**src/rtl/snn_host_pkg.sv**
```systemverilog
// Shared op codes, control codes and FSM states for the SNN host driver.
package snn_host_pkg;

    localparam logic [2:0] OP_RUN     = 3'b010;
    localparam logic [2:0] CTRL_IDLE  = 3'b010;
    localparam logic [2:0] CTRL_INPUT = 3'b000;
    localparam int         CNT_W      = 11;

    typedef enum logic [2:0] {
        IDLE,
        LOAD,
        RUN_IN,
        RUN_EXEC,
        RUN_WAIT,
        DONE
    } state_t;

    function automatic logic is_run(input logic [2:0] op);
        return op == OP_RUN;
    endfunction

endpackage

```
**src/rtl/spike_tally.sv**
```systemverilog
// Per-neuron saturating spike counters with a lowest-index-wins argmax.
module spike_tally #(
    parameter int OUTPUTS  = 8,
    parameter int CNT_BITS = 8
) (
    input  logic                          clk,
    input  logic                          reset,
    input  logic                          clear,
    input  logic                          sample,
    input  logic [OUTPUTS-1:0]            spikes,
    output logic [OUTPUTS*CNT_BITS-1:0]   counts,
    output logic [$clog2(OUTPUTS)-1:0]    best
);

    localparam int                  CLS_W   = $clog2(OUTPUTS);
    localparam logic [CNT_BITS-1:0] CNT_MAX = '1;

    logic [CNT_BITS-1:0] best_val;

    always_ff @(posedge clk) begin
        if (reset || clear) begin
            counts <= '0;
        end else if (sample) begin
            for (int i = 0; i < OUTPUTS; i++) begin
                if (spikes[i] && counts[i*CNT_BITS +: CNT_BITS] != CNT_MAX) begin
                    counts[i*CNT_BITS +: CNT_BITS] <= counts[i*CNT_BITS +: CNT_BITS] + CNT_BITS'(1);
                end
            end
        end
    end

    // Strict greater-than keeps the earliest index on ties.
    always_comb begin
        best     = '0;
        best_val = counts[0 +: CNT_BITS];
        for (int i = 1; i < OUTPUTS; i++) begin
            if (counts[i*CNT_BITS +: CNT_BITS] > best_val) begin
                best_val = counts[i*CNT_BITS +: CNT_BITS];
                best     = CLS_W'(i);
            end
        end
    end

endmodule

```
**src/rtl/snn_host_driver.sv**
```systemverilog
// Host-side sequencer: streams setup bytes and timestep inputs into the SNN and tallies output spikes.
module snn_host_driver
    import snn_host_pkg::*;
#(
    parameter int INPUT_BYTES = 2,
    parameter int OUTPUTS     = 8,
    parameter int CNT_BITS    = 8,
    parameter int SPIKE_LAT   = 1
) (
    input  logic                        clk,
    input  logic                        reset,
    input  logic                        cmd_valid,
    output logic                        cmd_ready,
    input  logic [2:0]                  cmd_op,
    input  logic [10:0]                 cmd_len,
    input  logic                        byte_valid,
    output logic                        byte_ready,
    input  logic [7:0]                  byte_data,
    output logic [7:0]                  snn_data,
    output logic [2:0]                  snn_ctrl,
    output logic                        snn_execute,
    input  logic [OUTPUTS-1:0]          snn_spikes,
    output logic                        res_valid,
    output logic [$clog2(OUTPUTS)-1:0]  res_class,
    output logic [OUTPUTS*CNT_BITS-1:0] res_counts,
    output logic                        busy
);

    localparam logic [CNT_W-1:0] IN_LAST   = CNT_W'(INPUT_BYTES - 1);
    localparam logic [2:0]       WAIT_LAST = 3'(SPIKE_LAT - 1);

    state_t           state;
    logic [2:0]       op_q;
    logic [CNT_W-1:0] len_q;
    logic [CNT_W-1:0] byte_cnt;
    logic [CNT_W-1:0] step_cnt;
    logic [2:0]       wait_cnt;
    logic             tally_clear;
    logic             tally_sample;

    assign cmd_ready    = (state == IDLE);
    assign byte_ready   = (state == LOAD) || (state == RUN_IN);
    assign busy         = (state != IDLE);
    assign tally_clear  = (state == IDLE) && cmd_valid && is_run(cmd_op);
    assign tally_sample = (state == RUN_WAIT) && (wait_cnt == WAIT_LAST);

    // Pins default to the no-write code every cycle; a state only overrides them for one cycle.
    always_ff @(posedge clk) begin
        if (reset) begin
            state       <= IDLE;
            op_q        <= '0;
            len_q       <= '0;
            byte_cnt    <= '0;
            step_cnt    <= '0;
            wait_cnt    <= '0;
            snn_data    <= '0;
            snn_ctrl    <= CTRL_IDLE;
            snn_execute <= 1'b0;
            res_valid   <= 1'b0;
        end else begin
            snn_data    <= '0;
            snn_ctrl    <= CTRL_IDLE;
            snn_execute <= 1'b0;
            res_valid   <= 1'b0;
            case (state)
                IDLE: begin
                    if (cmd_valid) begin
                        op_q     <= cmd_op;
                        len_q    <= cmd_len;
                        byte_cnt <= '0;
                        step_cnt <= '0;
                        wait_cnt <= '0;
                        if (is_run(cmd_op)) begin
                            if (cmd_len == '0) begin
                                state     <= DONE;
                                res_valid <= 1'b1;
                            end else begin
                                state <= RUN_IN;
                            end
                        end else if (cmd_len != '0) begin
                            state <= LOAD;
                        end
                    end
                end
                LOAD: begin
                    if (byte_valid) begin
                        snn_data <= byte_data;
                        snn_ctrl <= op_q;
                        if (byte_cnt == len_q - CNT_W'(1)) begin
                            byte_cnt <= '0;
                            state    <= IDLE;
                        end else begin
                            byte_cnt <= byte_cnt + CNT_W'(1);
                        end
                    end
                end
                RUN_IN: begin
                    if (byte_valid) begin
                        snn_data <= byte_data;
                        snn_ctrl <= CTRL_INPUT;
                        if (byte_cnt == IN_LAST) begin
                            byte_cnt <= '0;
                            state    <= RUN_EXEC;
                        end else begin
                            byte_cnt <= byte_cnt + CNT_W'(1);
                        end
                    end
                end
                RUN_EXEC: begin
                    snn_execute <= 1'b1;
                    state       <= RUN_WAIT;
                end
                RUN_WAIT: begin
                    if (wait_cnt == WAIT_LAST) begin
                        wait_cnt <= '0;
                        if (step_cnt == len_q - CNT_W'(1)) begin
                            state     <= DONE;
                            res_valid <= 1'b1;
                        end else begin
                            step_cnt <= step_cnt + CNT_W'(1);
                            state    <= RUN_IN;
                        end
                    end else begin
                        wait_cnt <= wait_cnt + 3'd1;
                    end
                end
                DONE: begin
                    state <= IDLE;
                end
                default: begin
                    state <= IDLE;
                end
            endcase
        end
    end

    spike_tally #(
        .OUTPUTS  (OUTPUTS),
        .CNT_BITS (CNT_BITS)
    ) u_tally (
        .clk    (clk),
        .reset  (reset),
        .clear  (tally_clear),
        .sample (tally_sample),
        .spikes (snn_spikes),
        .counts (res_counts),
        .best   (res_class)
    );

endmodule

```
**config.mk**
```make
export PLATFORM = asap7
export DESIGN_NAME = snn_host_driver
export DESIGN_NICKNAME = d
export VERILOG_FILES = /design/src/rtl/snn_host_pkg.sv /design/src/rtl/spike_tally.sv /design/src/rtl/snn_host_driver.sv
export SDC_FILE = /design/constraint.sdc
export NUM_CORES = 1
export LEC_CHECK = 0
export ABC_CLOCK_PERIOD_IN_PS = 1250
export BUFFER_PORTS_ARGS = -buffer_cell BUFx2_ASAP7_75t_R
export CAP_MARGIN = 40
export CORE_MARGIN = 1
export CORE_UTILIZATION = 35
export CORNER = BC
export CTS_CLUSTER_DIAMETER = 25
export DETAILED_ROUTE_END_ITERATION = 6
export GPL_ROUTABILITY_DRIVEN = 0
export PLACE_DENSITY_LB_ADDON = 0.05
export SLEW_MARGIN = 20
export SYNTH_ARGS = -nofsm -noshare
export SYNTH_HDL_FRONTEND = slang
export SYNTH_SLANG_ARGS = --single-unit
```
**constraint.sdc**
```tcl
# times in ps, capacitances in fF
create_clock -name clk -period 1250 [get_ports clk]
set_input_delay 312.5 -clock clk [delete_from_list [all_inputs] [get_ports clk]]
set_output_delay 312.5 -clock clk [all_outputs]
set_load 3 [all_outputs]
```
==> metrics.txt, run 1 <==
result of the run finished with violations; violations in the final reports setup timing; post-synthesis cell type count 47; proportion of synthesized flip-flops having asynchronous set or reset 0; Crit path max-delay family simple AND/OR/NAND/NOR gates; post-synthesis cell area 171 µm²; source of the worst register-to-register timing path len_q[1]; cell taking the most area after synthesis DFFHQNx1; share of the synthesized area in the top cell type 0.203; master of the slowest instance on the critical path DFFHQNx2; leakage 160 nW; total cell area at the placement stage 183 µm²; routed length per instance 2.58 µm; number of diodes 0; area delta synth->final 18.1%; final clock period utilization by the worst path 1.02; number of warnings printed during yosys synthesis 1; H-tree level count 4; Die Y-Extent 24.1 µm; register area share after synthesis 0.203; total of max-cap violations 0; Core Rows 81; Mean Syn Cell Area 0.117 µm²; Critical Path AT 964 ps; HPWL Detailed 3590 µm; CP peak stage delay 44 ps; drt drc 0; routed length on M4 283 µm; predominant post-synthesis flop cell DFFHQNx1; PnR worst setup slack -26.0 ps; Congestion Overflow GR 0; via count of the first global-routing pass 13000; Worst setup EP type primary output; minimum period implied by the final worst setup slack 1276 ps; total number of vias 14400; starting utilization of the core area 0.354; floorplan die width 24.1 µm; Inserted Clock Buffers 17; worst reg2reg path endpoint step_cnt[10]; first-pass GRT wire length 7120 µm; Cell Count, Final, Fillers Out 1825; final wirelength 4710 µm; CTS Hold Buffers Added 0; Most Frequent Cell on Critical Path OR4x1; routed length on M2 1930 µm; share of synthesized cell area in and, or, nand and nor gates 0.361; count of nets after finishing 1684; unrepaired setup endpoints after global routing yes; Fin. Hold Viols 0; dominant combinational cell family by area after synthesis simple AND/OR/NAND/NOR gates; number of top-level pins 117; type of the setup path with the least slack reg -> out; largest net degree at the start of global routing 58; number of sinks handled by clock tree synthesis 119; Tightest Hold Check Type reg -> reg; post-synthesis compound-gate area fraction 0.290; Die ar. 580 µm²; sum of negative setup slack -74.7 ps; Achievable Freq 784 MHz; number of buffer cells added on primary ports 116; Worst Path Buf+Inv 8; maximum net fanout on the critical path 7; DRT Pass-1 Iters 4; end point of the critical path res_class[0]; fraction of layout instances using a drive strength above 1 0.433; clock root buffer BUFx8; number of endpoints failing setup at the final stage 3; count of placed standard cells including taps 1713; worst clock skew on the final layout 6.41 ps; number of fill cells 2566; length in cells of the worst reg-to-reg path 18; GRT Total Usage 0.0961; post-synthesis adder-cell area fraction 0.00615; Core Footprint 482 µm²; most common cell after layout, fill and taps aside NAND2x1; M3 routed wirelength 2390 µm; worst slew margin relative to its limit 0.548; Peak supply drop 10.4 mV; clock tree buffer depth 2; final non-filler cell area 202 µm²; number of flip-flops and latches in the synthesized netlist 119; Final Max Tran Viols 0; pwr dens 6200 nW/µm²; number of cells on the critical path 37; worst skew pair latency 62 ps; via-per-instance ratio 7.90; pin slew with the least headroom to its limit 145 ps; antenna viol nets, final 0; top library cells by usage in the layout, fill and taps aside 140 x NAND2x1, 133 x BUFx3, 120 x INVx1; worst-case register-to-register setup slack 761 ps; Post-Place Worst Slack 1.68 ps; synthesized net count 1495; largest cells by area after synthesis DFFHQNx1 20%, NAND2x1 7.3%, AND3x1 5.5%; Worst setup startpoint u_tally.counts[11]; post-synthesis share of cell area spent on xor and xnor gates 0.0564; startpoint type of the worst setup path flip-flop; Reg clk slew, reported paths 10 ps; CTS tree done; DRC violation total after the first TritonRoute iteration 247; gate count of the mapped netlist 1461; Critical Path RT 938 ps
cells in the mapped netlist, types with 10 or more instances:
cell type	count
NAND2x1	142
INVx1	121
DFFHQNx1	119
AND3x1	108
AND2x2	104
OR3x1	92
BUFx2	82
AO21x1	73
OA211x2	66
OR2x2	57
NOR2x1	49
OR4x1	36
AO211x2	33
OA21x2	32
XNOR2x2	32
AO221x1	31
AND4x1	29
OAI21x1	28
XOR2x2	28
AOI21x1	20
OR5x1	20
AOI22x1	19
AO32x1	18
AND5x1	16
AOI211x1	14
BUFx3	13
AO22x1	10
cell families (layout without fill, tap and decap cells):
| logic type | after synthesis | after routing |
|---|---|---|
| XOR/XNOR | 60 | 60 |
| buffers and inverters | 230 | 429 |
| adder cells (fa/ha/maj) | 8 | 8 |
| AO/OA/AOI/OAI | 374 | 377 |
| flip-flops | 119 | 119 |
| AND/OR/NAND/NOR | 670 | 670 |
stage by stage:
step / power, W / util / hold WS (ps)
floorplan: 0.000780 / - / 40.3
global placement: 0.000908 / 0.379 / 41.5
detailed placement: 0.000905 / 0.379 / 41.6
CTS: 0.00125 / 0.416 / 42.1
global route: 0.00129 / 0.418 / 43.2
finish: 0.00125 / 0.418 / 41.9
worst min-delay path by stage:
stage	endpoint	cells past startpoint	start
finish	snn_ctrl[0]	2	op_q[0]
floorplan	snn_ctrl[0]	2	op_q[0]
global placement	snn_ctrl[2]	2	op_q[2]
CTS	snn_ctrl[0]	2	op_q[0]
global route	snn_ctrl[0]	2	op_q[0]
detailed placement	snn_ctrl[2]	2	op_q[2]
metal layers:
metal,share of wire,vias up,global-route usage
M6,0,0,0
M7,0,-,0
M3,0.51,672,0.204
M5,0.023,0,0.0220
M1,-,5677,-
M4,0.060,111,0.0204
M2,0.41,7957,0.219
state kept, by name (all words and copies together) (netlist names):
register / count
u_tally.counts: 64
byte_cnt: 11
len_q: 11
step_cnt: 11
snn_data: 8
op_q: 3
snn_ctrl: 3
state: 3
wait_cnt: 3
res_valid: 1
snn_execute: 1
cell type report:
cell class / instances / area [µm²] / area share
clock buffer: 23 / 7.73 / 0.0383
timing repair buffer: 272 / 23.8 / 0.118
multi-input combinational: 1115 / 123 / 0.611
inverter: 125 / 5.57 / 0.0276
tap: 162 / 4.72 / 0.0234
clock inverter: 9 / 1.81 / 0.00897
sequential: 119 / 34.8 / 0.173
power breakdown:
part           leakage, nW  internal [W]  switching, W
clock                 8.66      0.000186     0.0000862
sequential            19.9      0.000159     0.0000111
combinational          131      0.000414      0.000392
total                  160      0.000760      0.000489
worst register-to-register path, stage by stage (launching register included):
cell	delay, ps
DFFHQNx1	51
AND3x1	28
AND2x2	20
AND3x1	28
AND2x2	22
AND3x1	27
XOR2x2	25
AO21x1	15
AO32x1	22
AND5x1	28
AOI22x1	19
NAND2x1	17
OR3x1	30
OR2x2	24
OR3x1	29
OR3x1	31
OR3x1	26
XOR2x2	25
AND2x2	14
repair_timing:
| action | 4_1_cts | 5_1_grt |
|---|---|---|
| setup buffers | 63 | 11 |
| pin swaps | 58 | 4 |
| resized for setup | 52 | 6 |
| setup endpoints to repair | 3 | 3 |
| cloned | 6 | 0 |
Power figures use the tool's default switching activity.
==> run 2: changes to the inputs <==
--- a/config.mk
+++ b/config.mk
@@ -5,7 +5,7 @@
 export SDC_FILE = /design/constraint.sdc
 export NUM_CORES = 1
 export LEC_CHECK = 0
-export ABC_CLOCK_PERIOD_IN_PS = 1250
+export ABC_CLOCK_PERIOD_IN_PS = 1230
 export BUFFER_PORTS_ARGS = -buffer_cell BUFx2_ASAP7_75t_R
 export CAP_MARGIN = 40
 export CORE_MARGIN = 1
==> constraint.sdc (replaced) <==
# times in ps, capacitances in fF
create_clock -name clk -period 1230 [get_ports clk]
set_input_delay 307.5 -clock clk [delete_from_list [all_inputs] [get_ports clk]]
set_output_delay 307.5 -clock clk [all_outputs]
set_load 3 [all_outputs]
==> run 2 against run 1 <==
The flow still finishes with violations (setup timing). Clock-buffer cell count shrank 1. Clock skew grew 4.6 ps. Wire length grew 0.23%. Non-clock buffer count grew 42. First-iteration DRC count grew 35%. Via count grew 1.2%. Critical endpoint unchanged.
==> metrics.txt, run 2 (synthesis gave the netlist of run 1 again) <==
result of the run finished with violations; violations in the final reports setup timing; Largest Register u_tally.counts; Internal Pwr Total 0.000788 W; routed length per instance 2.53 µm; HPWL Detailed 3630 µm; count of nets after finishing 1725; via count of the first global-routing pass 13500; CTS Hold Buffers Added 0; Congestion Overflow GR 0; length in cells of the worst reg-to-reg path 18; max reg flops 64; Worst setup EP type primary output; worst skew pair latency 65 ps; most common cell after layout, fill and taps aside BUFx3; leakage 163 nW; Worst Hold Path Cells 2; area delta synth->final 19.3%; worst-case register-to-register setup slack 738 ps; Inserted Clock Buffers 17; number of buffer cells added on primary ports 116; startpoint type of the worst setup path flip-flop; H-tree level count 4; Total Power Consumption 0.00129 W; CTS tree done; Cell Count, Final, Fillers Out 1866; Core Rows 81; master of the slowest instance on the critical path DFFHQNx2; number of diodes 0; largest net degree at the start of global routing 58; PnR worst setup slack -46.1 ps; pwr dens 6360 nW/µm²; final clock period utilization by the worst path 1.04; number of endpoints failing setup at the final stage 3; GRT Total Usage 0.0965; Worst Hold Path EP snn_ctrl[2]; clock tree buffer depth 2; total of max-cap violations 0; DRC violation total after the first TritonRoute iteration 334; Tightest Hold Check Type reg -> reg; Reg clk slew, reported paths 10 ps; reported net switching power 0.000506 W; DRT Pass-1 Iters 5; Switching Fraction 0.391; Die ar. 580 µm²; Critical Path AT 969 ps; maximum net fanout on the critical path 7; total number of vias 14600; fraction of layout instances using a drive strength above 1 0.444; Worst setup startpoint u_tally.counts[10]; number of top-level pins 117; worst slew margin relative to its limit 0.548; Peak supply drop 14.0 mV; count of placed standard cells including taps 1760; Core Footprint 482 µm²; final wirelength 4720 µm; Clock Power Share 0.189; fraction of power consumed by sequential logic 0.134; Most Frequent Cell on Critical Path OR4x1; drt drc 0; worst clock skew on the final layout 11.0 ps; starting utilization of the core area 0.354; number of sinks handled by clock tree synthesis 119; worst reg2reg path endpoint step_cnt[10]; Die Y-Extent 24.1 µm; via-per-instance ratio 7.82; antenna viol nets, final 0; floorplan die width 24.1 µm; minimum period implied by the final worst setup slack 1276 ps; combinational power share 0.677; pin slew with the least headroom to its limit 144 ps; CP peak stage delay 48 ps; Achievable Freq 784 MHz; worst min-delay path startpoint op_q[2]; type of the setup path with the least slack reg -> out; unrepaired setup endpoints after global routing yes; Fin. Hold Viols 0; number of fill cells 2554; clock root buffer BUFx8; source of the worst register-to-register timing path len_q[1]; Critical Path RT 923 ps; Final Max Tran Viols 0; top library cells by usage in the layout, fill and taps aside 168 x BUFx3, 139 x NAND2x1, 121 x INVx1; first-pass GRT wire length 7190 µm
-- run 2: changes by cell type in the layout (fill, tap and decap cells not counted), moves of 3 or more --
cell,delta
DFFHQNx1,+4
BUFx6f,+8
DFFHQNx2,-4
BUFx24,-3
BUFx3,+35
-- run 2: worst max-delay path: cells and delay by family (launching register included) --
family,cells,cell delay (ps)
AO/OA/AOI/OAI,14,356
XOR/XNOR,1,30
adder cells (fa/ha/maj),1,22
buffers and inverters,7,120
flip-flops,1,48
AND/OR/NAND/NOR,14,316
-- run 2: what timing repair did --
item                                    CTS  global route
endpoints found under the setup margin    3             3
gates resized for setup                  23             9
pin swaps                                48            41
setup buffers                            53            17
cloned                                    4             0
-- run 2: power by group through the flow --
stage	Combinational [W]	Sequential [W]	Clock, W
3_3_place_gp	0.000789	0.000178	0
3_5_place_dp	0.000788	0.000178	0
6_report	0.000877	0.000173	0.000245
5_1_grt	0.000908	0.000174	0.000253
2_1_floorplan	0.000619	0.000174	0
4_1_cts	0.000863	0.000174	0.000248
-- run 2: per-stage QoR --
step / hold WS, ps / area [µm²] / setup slack, ps / utilization / TNS (ps)
finish: 41.7 / 204 / -46.1 / 0.422 / -134
global route: 43.2 / 204 / -71.7 / 0.422 / -212
CTS: 42.1 / 201 / -47.4 / 0.418 / -139
detailed placement: 41.4 / 188 / 0.560 / 0.389 / 0
global placement: 41.8 / 188 / 5.80 / 0.389 / 0
floorplan: 40.3 / 171 / 19.4 / - / 0
-- run 2: per-layer routing --
metal / vias up / global-route usage / wire (µm)
M2: 8123 / 0.217 / 1910
M6: 0 / 0 / 0
M1: 5754 / - / -
M4: 104 / 0.0210 / 292
M3: 610 / 0.206 / 2400
M7: - / 0 / 0
M5: 0 / 0.0230 / 112
-- run 2: how the worst max path moves through the flow --
stage and end:
2_1_floorplan res_class[0], 3_3_place_gp res_class[0], 3_5_place_dp res_class[0], 4_1_cts res_class[0]
5_1_grt res_class[0], 6_report res_class[0]
-- run 2: area by class of cell --
type,count,area (µm²),share of cell area
inverters,125,5.55,0.0273
well taps,162,4.72,0.0232
clock inverters,10,1.17,0.00573
repair buffers,314,27.7,0.136
clock buffers,22,6.60,0.0324
multi-input cells,1114,123,0.605
flip-flops and latches,119,34.7,0.171
==> run 3: changes to the inputs <==
--- a/config.mk
+++ b/config.mk
@@ -5,7 +5,7 @@
 export SDC_FILE = /design/constraint.sdc
 export NUM_CORES = 1
 export LEC_CHECK = 0
-export ABC_CLOCK_PERIOD_IN_PS = 1230
+export ABC_CLOCK_PERIOD_IN_PS = 1340
 export BUFFER_PORTS_ARGS = -buffer_cell BUFx2_ASAP7_75t_R
 export CAP_MARGIN = 40
 export CORE_MARGIN = 1
==> constraint.sdc (replaced) <==
# times in ps, capacitances in fF
create_clock -name clk -period 1340 [get_ports clk]
set_input_delay 335 -clock clk [delete_from_list [all_inputs] [get_ports clk]]
set_output_delay 335 -clock clk [all_outputs]
set_load 3 [all_outputs]
==> run 3 against run 2 <==
The flow now finishes without violations. Total power decreased by 14%. Cell count decreased by 4.5%. Sequential share of layout area increased by 0.70 points. Setup slack improved by 63 ps. Critical path type unchanged. Largest cell class unchanged.
==> metrics.txt, run 3 (synthesis gave the netlist of run 1 again) <==
result of the run finished clean; Achievable Freq 756 MHz; Critical Path AT 989 ps; number of endpoints failing setup at the final stage 0; final non-filler cell area 196 µm²; worst skew pair latency 62 ps; number of top-level pins 117; number of buffer cells added on primary ports 116; minimum period implied by the final worst setup slack 1324 ps; Core Footprint 482 µm²; Tightest Hold Check Type reg -> reg; HPWL Detailed 3540 µm; M3 routed wirelength 2360 µm; clock root buffer BUFx8; Fin. Hold Viols 0; CP peak stage delay 52 ps; total cell area at the placement stage 178 µm²; first-pass GRT wire length 6930 µm; Post-Place Worst Slack 15.0 ps; Worst setup EP type primary output; number of fill cells 2508; maximum net fanout on the critical path 13; worst slew margin relative to its limit 0.516; uppermost layer routed M5; Total Power Consumption 0.00112 W; Inserted Clock Buffers 17; GRT Total Usage 0.0932; Crit path max-delay family simple AND/OR/NAND/NOR gates; pin slew with the least headroom to its limit 155 ps; number of diodes 0; Core Rows 81; clock tree buffer depth 2; PnR worst setup slack 16.4 ps; Congestion Overflow GR 0; DRC violation total after the first TritonRoute iteration 336; fraction of layout instances using a drive strength above 1 0.426; pwr dens 5690 nW/µm²; total of max-cap violations 0; final clock period utilization by the worst path 0.988; DRT Pass-1 Iters 4; number of sinks handled by clock tree synthesis 119; Peak supply drop 9.69 mV; Critical Path RT 1005 ps; top library cells by usage in the layout, fill and taps aside 138 x NAND2x1, 121 x INVx1, 121 x BUFx2; worst reg2reg path endpoint step_cnt[10]; total number of vias 14400; max reg flops 64; H-tree level count 4; routed length per instance 2.63 µm; drt drc 0; startpoint type of the worst setup path flip-flop; sum of negative setup slack 0 ps; starting utilization of the core area 0.354; Post-Route Hold Slack 42.3 ps; routed length on M2 1890 µm; via-per-instance ratio 8.09; largest net degree at the start of global routing 58; Die ar. 580 µm²; type of the setup path with the least slack reg -> out; Worst Hold Path Cells 2; antenna viol nets, final 0; final wirelength 4690 µm; worst min-delay path startpoint op_q[0]; Worst Path Buf+Inv 4; worst-case register-to-register setup slack 847 ps; worst clock skew on the final layout 8.72 ps; leakage 153 nW; master of the slowest instance on the critical path DFFHQNx2; area delta synth->final 14.8%; via count of the first global-routing pass 12600; Worst Hold Path EP snn_ctrl[0]; length in cells of the worst reg-to-reg path 18; Largest Register u_tally.counts; count of nets after finishing 1643; floorplan die width 24.1 µm; CTS tree done; Most Frequent Cell on Critical Path OR4x1; routed length on M4 322 µm; Final Max Tran Viols 0; Die Y-Extent 24.1 µm; most common cell after layout, fill and taps aside NAND2x1; Reg clk slew, reported paths 10 ps; source of the worst register-to-register timing path len_q[1]
[run 3: routing by layer]
layer  vias to the layer above  GRT usage
M1                        5590          -
M3                         654      0.194
M5                           0     0.0215
M7                           -          0
M2                        8069      0.213
M6                           0          0
M4                         103     0.0241
[run 3: tightest hold or removal path: cells and delay by family, from the launching register on]
family                 cells  cell delay (ps)
DFF                        1               34
and+or+nand+nor            1               12
buffers and inverters      1                7
[run 3: area by class of cell]
cell class                      instances  area, µm²  area share
Timing Repair Buffer                  230       19.8       0.101
Sequential cell                       119       34.8       0.178
Multi-Input combinational cell       1116        124       0.635
Inverter                              125       5.55      0.0283
Clock inverter                          6      0.525     0.00268
Tap cell                              162       4.72      0.0241
Clock buffer                           24       6.14      0.0313
[run 3: timing repair]
action	in CTS	in global routing
endpoints found under the setup margin	3	3
hold buffers	0	0
pin swaps	15	65
cloned	1	6
setup buffers	24	57
gates resized for setup	29	45
endpoints found under the hold margin	0	0
[run 3: worst max-delay path by stage]
| stage | from | slack (ps) | cells past startpoint | to |
|---|---|---|---|---|
| after detailed placement | u_tally.counts[11] | 15 | 33 | res_class[0] |
| after floorplan | u_tally.counts[3] | 102 | 36 | res_class[0] |
| final | u_tally.counts[13] | 16 | 34 | res_class[0] |
| after global placement | u_tally.counts[3] | 23 | 34 | res_class[0] |
| after CTS | u_tally.counts[9] | 0.2 | 33 | res_class[0] |
| after global routing | u_tally.counts[15] | -2 | 36 | res_class[0] |
[run 3: power by group]
part | total, W | switching, W | internal, W | leakage, nW
logic | 0.000756 | 0.000372 | 0.000384 | 126
clock network | 0.000200 | 0.0000691 | 0.000131 | 6.44
registers | 0.000159 | 0.0000105 | 0.000149 | 19.9
[run 3: stage by stage]
stage / cells / util
floorplan: 1461 / -
global placement: 1664 / 0.369
detailed placement: 1664 / 0.369
CTS: 1719 / 0.390
global route: 1782 / 0.407
finish: 1782 / 0.407
